===== src/rtl/uart_frame_ctrl.sv =====
// Receive-side frame controller: sync / length / payload [/ checksum] framing into an external buffer.
// Define UART_FRAME_CHECKSUM_EN to require and verify a trailing XOR checksum byte.
module uart_frame_ctrl #(
    parameter logic [7:0] SYNC_BYTE      = 8'hA5,
    parameter int         MAX_LEN        = 16,
    parameter int         TIMEOUT_CYCLES = 2_000_000,
    localparam int        AW             = (MAX_LEN > 1) ? $clog2(MAX_LEN) : 1,
    localparam int        LW             = $clog2(MAX_LEN + 1)
) (
    input  logic          CLK,
    input  logic          RST,
    input  logic          rx_valid,
    input  logic [7:0]    rx_data,
    input  logic          frame_ack,
    output logic          buf_we,
    output logic [AW-1:0] buf_addr,
    output logic [7:0]    buf_wdata,
    output logic          frame_ready,
    output logic [LW-1:0] frame_len,
    output logic          frame_err,
    output logic [1:0]    err_code,
    output logic          dropped,
    output logic          busy,
    output logic [2:0]    dbg_state
);

    localparam int            TW        = $clog2(TIMEOUT_CYCLES + 1);
    localparam logic [TW-1:0] TMO_LIMIT = TW'(TIMEOUT_CYCLES);
    localparam logic [7:0]    MAX_LEN_B = 8'(MAX_LEN);

    typedef enum logic [2:0] {
        S_IDLE    = 3'd0,
        S_LEN     = 3'd1,
        S_PAYLOAD = 3'd2,
`ifdef UART_FRAME_CHECKSUM_EN
        S_CHK     = 3'd3,
`endif
        S_HOLD    = 3'd4
    } state_t;

    state_t        state_q;
    logic          rx_valid_q;
    logic          rx_edge;
    logic [LW-1:0] len_q;
    logic [AW-1:0] cnt_q;
    logic [AW-1:0] cnt_d;
    logic [TW-1:0] tmo_q;
    logic          in_frame;
    logic          last_byte;
    logic          len_bad;

    logic          buf_we_q;
    logic [AW-1:0] buf_addr_q;
    logic [7:0]    buf_wdata_q;
    logic          frame_ready_q;
    logic [LW-1:0] frame_len_q;
    logic          frame_err_q;
    logic [1:0]    err_code_q;
    logic          dropped_q;
    logic          busy_q;

`ifdef UART_FRAME_CHECKSUM_EN
    logic [7:0]    chk_q;
    logic [7:0]    chk_d;
    assign chk_d = chk_q ^ rx_data;
`endif

    // A held rx_valid level counts as a single byte.
    assign rx_edge   = rx_valid & ~rx_valid_q;
    assign cnt_d     = cnt_q + AW'(1);
    assign last_byte = (LW'(cnt_q) == (len_q - LW'(1)));
    assign len_bad   = (rx_data == 8'd0) || (rx_data > MAX_LEN_B);
    assign in_frame  = (state_q != S_IDLE) && (state_q != S_HOLD);

    always_ff @(posedge CLK) begin
        if (RST) begin
            state_q       <= S_IDLE;
            rx_valid_q    <= 1'b0;
            len_q         <= '0;
            cnt_q         <= '0;
            tmo_q         <= '0;
            buf_we_q      <= 1'b0;
            buf_addr_q    <= '0;
            buf_wdata_q   <= '0;
            frame_ready_q <= 1'b0;
            frame_len_q   <= '0;
            frame_err_q   <= 1'b0;
            err_code_q    <= 2'b00;
            dropped_q     <= 1'b0;
            busy_q        <= 1'b0;
`ifdef UART_FRAME_CHECKSUM_EN
            chk_q         <= '0;
`endif
        end else begin
            rx_valid_q  <= rx_valid;
            buf_we_q    <= 1'b0;
            frame_err_q <= 1'b0;
            dropped_q   <= 1'b0;

            // Inside a frame a byte edge always beats the timeout.
            if (in_frame && !rx_edge) begin
                if (tmo_q == TMO_LIMIT) begin
                    state_q     <= S_IDLE;
                    busy_q      <= 1'b0;
                    frame_err_q <= 1'b1;
                    err_code_q  <= 2'b11;
                    tmo_q       <= '0;
                end else begin
                    tmo_q <= tmo_q + TW'(1);
                end
            end else begin
                case (state_q)
                    S_IDLE: begin
                        if (rx_edge && (rx_data == SYNC_BYTE)) begin
                            state_q <= S_LEN;
                            busy_q  <= 1'b1;
                            tmo_q   <= '0;
                        end
                    end
                    S_LEN: begin
                        if (rx_edge) begin
                            tmo_q <= '0;
                            if (len_bad) begin
                                state_q     <= S_IDLE;
                                busy_q      <= 1'b0;
                                frame_err_q <= 1'b1;
                                err_code_q  <= 2'b01;
                            end else begin
                                state_q <= S_PAYLOAD;
                                len_q   <= LW'(rx_data);
                                cnt_q   <= '0;
`ifdef UART_FRAME_CHECKSUM_EN
                                chk_q   <= rx_data;
`endif
                            end
                        end
                    end
                    S_PAYLOAD: begin
                        if (rx_edge) begin
                            tmo_q       <= '0;
                            buf_we_q    <= 1'b1;
                            buf_addr_q  <= cnt_q;
                            buf_wdata_q <= rx_data;
                            cnt_q       <= cnt_d;
`ifdef UART_FRAME_CHECKSUM_EN
                            chk_q       <= chk_d;
                            if (last_byte) begin
                                state_q <= S_CHK;
                            end
`else
                            if (last_byte) begin
                                state_q       <= S_HOLD;
                                frame_ready_q <= 1'b1;
                                frame_len_q   <= len_q;
                            end
`endif
                        end
                    end
`ifdef UART_FRAME_CHECKSUM_EN
                    S_CHK: begin
                        if (rx_edge) begin
                            tmo_q <= '0;
                            if (rx_data == chk_q) begin
                                state_q       <= S_HOLD;
                                frame_ready_q <= 1'b1;
                                frame_len_q   <= len_q;
                            end else begin
                                state_q     <= S_IDLE;
                                busy_q      <= 1'b0;
                                frame_err_q <= 1'b1;
                                err_code_q  <= 2'b10;
                            end
                        end
                    end
`endif
                    S_HOLD: begin
                        if (rx_edge) begin
                            dropped_q <= 1'b1;
                        end
                        if (frame_ack) begin
                            state_q       <= S_IDLE;
                            busy_q        <= 1'b0;
                            frame_ready_q <= 1'b0;
                            frame_len_q   <= '0;
                        end
                    end
                    default: begin
                        state_q <= S_IDLE;
                        busy_q  <= 1'b0;
                    end
                endcase
            end
        end
    end

    assign buf_we      = buf_we_q;
    assign buf_addr    = buf_addr_q;
    assign buf_wdata   = buf_wdata_q;
    assign frame_ready = frame_ready_q;
    assign frame_len   = frame_len_q;
    assign frame_err   = frame_err_q;
    assign err_code    = err_code_q;
    assign dropped     = dropped_q;
    assign busy        = busy_q;
    assign dbg_state   = state_q;

endmodule


===== config.mk =====
export PLATFORM = asap7
export DESIGN_NAME = uart_frame_ctrl
export DESIGN_NICKNAME = d
export VERILOG_FILES = /design/src/rtl/uart_frame_ctrl.sv
export SDC_FILE = /design/constraint.sdc
export NUM_CORES = 1
export LEC_CHECK = 0
export BUFFER_PORTS_ARGS = -buffer_cell BUFx2_ASAP7_75t_R
export CAP_MARGIN = 20
export CORE_MARGIN = 2.5
export CORE_UTILIZATION = 65
export CORNER = WC
export CTS_BUF_LIST = BUFx4_ASAP7_75t_R BUFx8_ASAP7_75t_R
export CTS_CLUSTER_SIZE = 25
export DETAILED_ROUTE_END_ITERATION = 8
export HOLD_SLACK_MARGIN = 15.0
export PLACE_DENSITY = 0.89
export SETUP_SLACK_MARGIN = 40.0
export SLEW_MARGIN = 30
export SYNTH_ARGS = -nofsm -noshare
export SYNTH_HDL_FRONTEND = slang
export SYNTH_SLANG_ARGS = --single-unit

===== constraint.sdc =====
# times in ps, capacitances in fF
create_clock -name CLK -period 1464 [get_ports CLK]
set_clock_uncertainty 20 [all_clocks]
set_input_delay 73.2 -clock CLK [delete_from_list [all_inputs] [get_ports CLK]]
set_output_delay 73.2 -clock CLK [all_outputs]
set_load 1 [all_outputs]

==> reports/metrics.yaml, run 1 <==
status: "complete, no violations"
synth_ff_type: "DFFHQNx1"
slew_viol_final: 0
grt_max_degree: 31
p_clk_share_pct: 40.0
io_buffers: 38
synthesis.nets: 382
die_w_um: 13.41
drt-pass1-iter-count: 4
clock-sinks: 58
synth_cell_type_count: 35
seqCellArea_um2: 16.91
max_freq_ghz: 1.825
start_util_pct: 68.18
grt_pass1_wl_mm: 1.356
drive_gt1_share_pct: 34.26
power_per_cell_area_nw_per_um2: 1352
cp-end-kind: "flop"
postSynth.asyncResetShare_pct: 0
internal_power_mw: 0.04972
peakVddDrop_v: 0.0003607
tightestPinTransition_ps: 196.1
tritoncts: "built"
nNetsFinal: 401
fin_util_pct: 73.20
hold_path.class: "in -> reg"
drt_iter0_drc: 91
slew-limit-headroom_pct: 38.72
grt.total_usage_pct: 5.767
start_kind: "flop"
path_clk_slew_ps: 32
swShare_pct: 24.44
place_hpwl_um: 621.4
seq_area_frac_synth_pct: 36.83
fp.coreArea_um2: 67.36
via_per_inst: 7.046
critPathKind: "reg -> reg"
multiInputGateArea_um2: 23.14
pwr-share-comb_pct: 4.5
cts_resized: 0
timing_hold_violations_final: 0
synth_area_um2: 45.93
drv_cap: 0
min_period_over_period_pct: 37.43
rsz0062_at_grt: "false"
post-cts-setup-buffers: 0
dieArea_um2: 179.7
clock_latency_ps: 91
arrival_ps: 613
tns_ps: 0
gp_congestion: 0.5599
seqPwrFrac_pct: 55.5
p_sw_mw: 0.01630
wl_per_cell_um: 1.877
die_y_um: 13.41
antenna_cells: 0
num_rows: 30
vias: 3199
setup_viol: 0
fillers: 304
syn_inst: 370
drt_wl_total_um: 852
cts_root_buf: "BUFx4"
cts_buffers: 9
synth_warnings: 1
syn_to_final_growth_pct: 7.365
ys_seq_elements: 58
syn_area_per_cell_um2: 0.1241
rrSetupSlack_ps: 916
antenna_left: 0
crit_fanout: 11
fin_crit_ps: 548.0
cts_buffer_depth: 2
p_leak_nw: 661.1
critPathRequiredTime_ps: 1529
grt_pass1_vias: 2928
htree_levels: 3
gr-total-overflow: 0
drcViolationCount: 0
io_pins: 39
state kept, by name, indices dropped and copies added, names as in the netlist, 2 cells and up:
signal / flops
tmo_q: 21
buf_wdata: 8
frame_len: 5
len_q: 5
buf_addr: 4
cnt_q: 4
dbg_state: 3
err_code: 2
layout by cell type (no fill, tap or decap), drive strengths merged:
| cell type | count |
|---|---|
| NAND3 | 3 |
| OAI21 | 6 |
| AND5 | 2 |
| AND2 | 12 |
| OR3 | 19 |
| AND4 | 14 |
| INV | 59 |
| OR5 | 5 |
| OA211 | 25 |
| NOR2 | 13 |
| AO31 | 3 |
| BUF | 59 |
| AND3 | 19 |
| OAI22 | 1 |
| AOI21 | 9 |
| OA21 | 5 |
| OR4 | 8 |
| OA31 | 4 |
| NOR3 | 2 |
| DFFHQN | 58 |
| XOR2 | 3 |
| AOI211 | 3 |
| NAND2 | 26 |
| OR2 | 7 |
| XNOR2 | 3 |
| AO21 | 25 |
| AOI22 | 1 |
per-layer routing:
layer	routed length, um	vias up	track usage (%)
M1	-	1284	-
M2	311	1670	11.86
M3	392	210	10.34
M4	125	35	4.196
M5	24	0	1.958
M6	0	0	0
M7	0	-	0
final timing paths:
| kind | to | cells after the start | start |
|---|---|---|---|
| max | tmo_q[19] | 6 | tmo_q[17] |
| min | frame_len[3] | 3 | frame_ack |
| max reg2reg | tmo_q[19] | 6 | tmo_q[17] |
| min reg2reg | err_code[0] | 1 | err_code[0] |
through the flow:
stage / cell area (um^2) / total power, mW / worst slack [ps] / hold WS (ps) / cells
after CTS: 49.16 / 0.06651 / 921.8 / 16.97 / 452
after global routing: 49.31 / 0.06824 / 905.5 / 22.63 / 454
final: 49.31 / 0.06667 / 916.0 / 27.31 / 454
after detailed placement: 46.99 / 0.04106 / 928.1 / 59.39 / 428
after global placement: 46.99 / 0.04104 / 940.4 / 58.71 / 428
after floorplan: 45.93 / 0.04041 / 971.2 / 56.73 / 370
power by group through the flow:
stage                     clock network [mW]  registers [mW]  logic [mW]
after floorplan                            0          0.0384     0.00196
after global placement                     0          0.0385     0.00259
after detailed placement                   0          0.0385     0.00261
after CTS                             0.0266          0.0370     0.00288
after global routing                  0.0282          0.0370     0.00311
final                                 0.0267          0.0370     0.00299
final cells by class:
| cell class | instances | area share (%) |
|---|---|---|
| Multi-Input combinational cell | 218 | 46.92 |
| Clock inverter | 6 | 1.005 |
| Sequential cell | 58 | 34.30 |
| Clock buffer | 10 | 2.218 |
| Timing Repair Buffer | 49 | 7.244 |
| Inverter | 53 | 4.760 |
| Tap cell | 60 | 3.548 |
Yosys cell counts, types with 4 or more instances:
cell type	number	share of area (%)
AND2x2	12	2.3
AND3x1	19	3.6
AND4x1	14	3.1
AO21x1	25	4.8
AOI21x1	9	2.3
BUFx2	30	4.8
BUFx3	4	0.76
BUFx6f	6	1.9
DFFHQNx1	58	37
INVx1	51	4.9
NAND2x1	26	5.0
NOR2x1	12	2.3
OA211x2	25	6.3
OA21x2	5	1.1
OA31x2	4	1.9
OAI21x1	6	1.5
OR2x2	6	1.1
OR3x1	19	3.6
OR4x1	6	1.3
logic make-up after synthesis:
group                  share of synthesized area [%]
AND/OR/NAND/NOR                                27.05
buffers and inverters                          12.79
AO/OA/AOI/OAI                                  21.24
XOR/XNOR                                       2.095
flip-flops                                     36.83
worst max-delay path, cell delays in order (launching register included):
cell      delay, ps
DFFHQNx1        115
NOR3x1           35
AND5x1           65
AND5x1           62
AO21x1           97
AOI21x1          66
OA211x2          82
repair_timing:
action	in CTS	in global routing
hold buffers	8	2
endpoints found under the hold margin	9	3
endpoints found under the setup margin	0	0
Power figures use the tool's default switching activity.
==> inputs of run 2 (changes only) <==
CORE_UTILIZATION = 61   (was 65)
PLACE_DENSITY = 0.84   (was 0.89)
clock period = 546 ps   (was 1464 ps; I/O delays follow)
==> reports/metrics.yaml, run 2 (same netlist as run 1, synthesis figures left out) <==
cp-end-kind: "flop"  # unchanged
slew-limit-headroom_pct: 42.19  # was 38.72%
nNetsFinal: 428  # was 401
via_per_inst: 6.909  # was 7.046
mostFrequentLayoutCell: "BUFx2"  # was DFFHQNx1
seqPwrFrac_pct: 56.7  # was 55.5%
die_y_um: 13.68  # was 13.41 um
slew_viol_final: 0  # unchanged
syn_to_final_growth_pct: 11.75  # was 7.365%
num_rows: 31  # was 30
status: "complete, no violations"  # unchanged
grt.total_usage_pct: 5.811  # was 5.767%
cts_buffers: 9  # unchanged
whs_ps: 22.91  # was 27.31 ps
vias: 3330  # was 3199
htree_levels: 3  # unchanged
gr-total-overflow: 0  # unchanged
mostFrequentLayoutCells: "BUFx2, DFFHQNx1, INVx1, NAND2x1, OA211x2"  # was DFFHQNx1, INVx1, BUFx2, NAND2x1
antenna_left: 0  # unchanged
place_hpwl_um: 649.2  # was 621.4 um
cts_buffer_depth: 2  # unchanged
drt-pass1-iter-count: 3  # was 4
max_freq_ghz: 2.029  # was 1.825 GHz
power_per_cell_area_nw_per_um2: 3403  # was 1352 nW/um^2
fillers: 351  # was 304
top_register: "tmo_q"  # unchanged
rsz0062_at_grt: "false"  # unchanged
min-delay-start: "rx_data[7]"  # was frame_ack
multiInputGateArea_um2: 23.18  # was 23.14 um^2
grt_pass1_vias: 3080  # was 2928
antenna_cells: 0  # unchanged
peakVddDrop_v: 0.001091  # was 0.0003607 V
r2r-start: "tmo_q[4]"  # was tmo_q[17]
critPathRequiredTime_ps: 596  # was 1529 ps
start_util_pct: 63.91  # was 68.18%
grt_pass1_wl_mm: 1.411  # was 1.356 mm
pwr-share-comb_pct: 5.1  # was 4.5%
arrival_ps: 543  # was 613 ps
fp.coreArea_um2: 71.86  # was 67.36 um^2
die_w_um: 13.68  # was 13.41 um
p_total_mw: 0.1747  # was 0.06667 mW
fin_crit_ps: 492.9  # was 548.0 ps
io_pins: 39  # unchanged
io_buffers: 38  # unchanged
drt_wl_total_um: 887  # was 852 um
clock-sinks: 58  # unchanged
hold_path.class: "in -> reg"  # unchanged
grt_max_degree: 21  # was 31
wl_per_cell_um: 1.840  # was 1.877 um
drt_iter0_drc: 96  # was 91
dieArea_um2: 187.0  # was 179.7 um^2
crit_fanout: 9  # was 11
p_clk_share_pct: 38.1  # was 40.0%
cts_root_buf: "BUFx4"  # unchanged
drv_cap: 0  # unchanged
timing_hold_violations_final: 0  # unchanged
startpoint: "tmo_q[4]"  # was tmo_q[17]
largest_reg_flops: 21  # unchanged
p_leak_nw: 695.6  # was 661.1 nW
tritoncts: "built"  # unchanged
gp_congestion: 0.5422  # was 0.5599
setup_viol: 0  # unchanged
internal_power_mw: 0.1333  # was 0.04972 mW
min_period_over_period_pct: 90.27  # was 37.43%
start_kind: "flop"  # unchanged
seqCellArea_um2: 16.91  # unchanged
swShare_pct: 23.30  # was 24.44%
critPathKind: "reg -> reg"  # unchanged
tightestPinTransition_ps: 185.0  # was 196.1 ps
path_clk_slew_ps: 31  # was 32 ps
tns_ps: 0  # unchanged
clock_latency_ps: 89  # was 91 ps
drcViolationCount: 0  # unchanged
p_sw_mw: 0.04069  # was 0.01630 mW
drive_gt1_share_pct: 39.05  # was 34.26%
==> run 2: cell count changes in the layout (fill, tap and decap cells not counted) <==
cell and change:
BUFx2 +26, INVx5 -1, AO21x2 +1, OR3x1 -2
AO21x1 -1, INVx2 +1, BUFx6f +1, OR3x2 +2
INVx4 -1
==> run 2: routing by layer <==
layer,track usage (%),routed length [um],vias up
M5,1.803,29,0
M3,11.85,432,185
M4,3.214,109,33
M6,0,0,0
M2,11.42,315,1775
M7,0,0,-
M1,-,-,1337
==> run 2: power groups by stage <==
stage          sequential [mW]  combinational, mW  clock (mW)
2_1_floorplan            0.103            0.00440           0
3_3_place_gp             0.103            0.00637           0
3_5_place_dp             0.103            0.00640           0
4_1_cts                 0.0991            0.00860      0.0671
5_1_grt                 0.0990            0.00936      0.0709
6_report                0.0991            0.00898      0.0666
==> run 2: path summary, 6_finish.rpt <==
check                               endpoint  slack (ps)  cells after the start
worst max-delay path                tmo_q[8]          53                      6
worst min-delay path            buf_wdata[7]          23                      4
worst max register to register      tmo_q[8]          53                      6
worst min register to register   err_code[0]          61                      1
==> run 2: critical path, stage by stage, from the launching register on <==
cell and delay [ps]:
DFFHQNx1 92, OR5x2 101, OR2x2 46, OR3x1 47, OR3x2 79, XOR2x2 60, AND2x2 28
==> run 2: area by class of cell <==
type	instances	share of cell area, %
clock inverters	5	0.7102
well taps	62	3.523
inverters	53	4.574
repair buffers	76	10.94
clock buffers	10	2.131
flip-flops and latches	58	32.95
multi-input cells	218	45.17
==> run 2: repair_timing <==
item	CTS	global route
setup buffers	0	2
hold endpoints to repair	22	0
resized for setup	2	1
endpoints found under the setup margin	2	4
pin swaps	0	1
hold buffers	23	0
==> run 2: through the flow <==
step                util (%)  cells  worst slack [ps]  cell area (um^2)
global placement       66.69    442             43.16             47.92
global route           71.41    482             45.46             51.32
floorplan                  -    370             53.19             45.93
detailed placement     66.69    442             38.05             47.92
CTS                    71.09    480             50.82             51.09
finish                 71.41    482             53.14             51.32
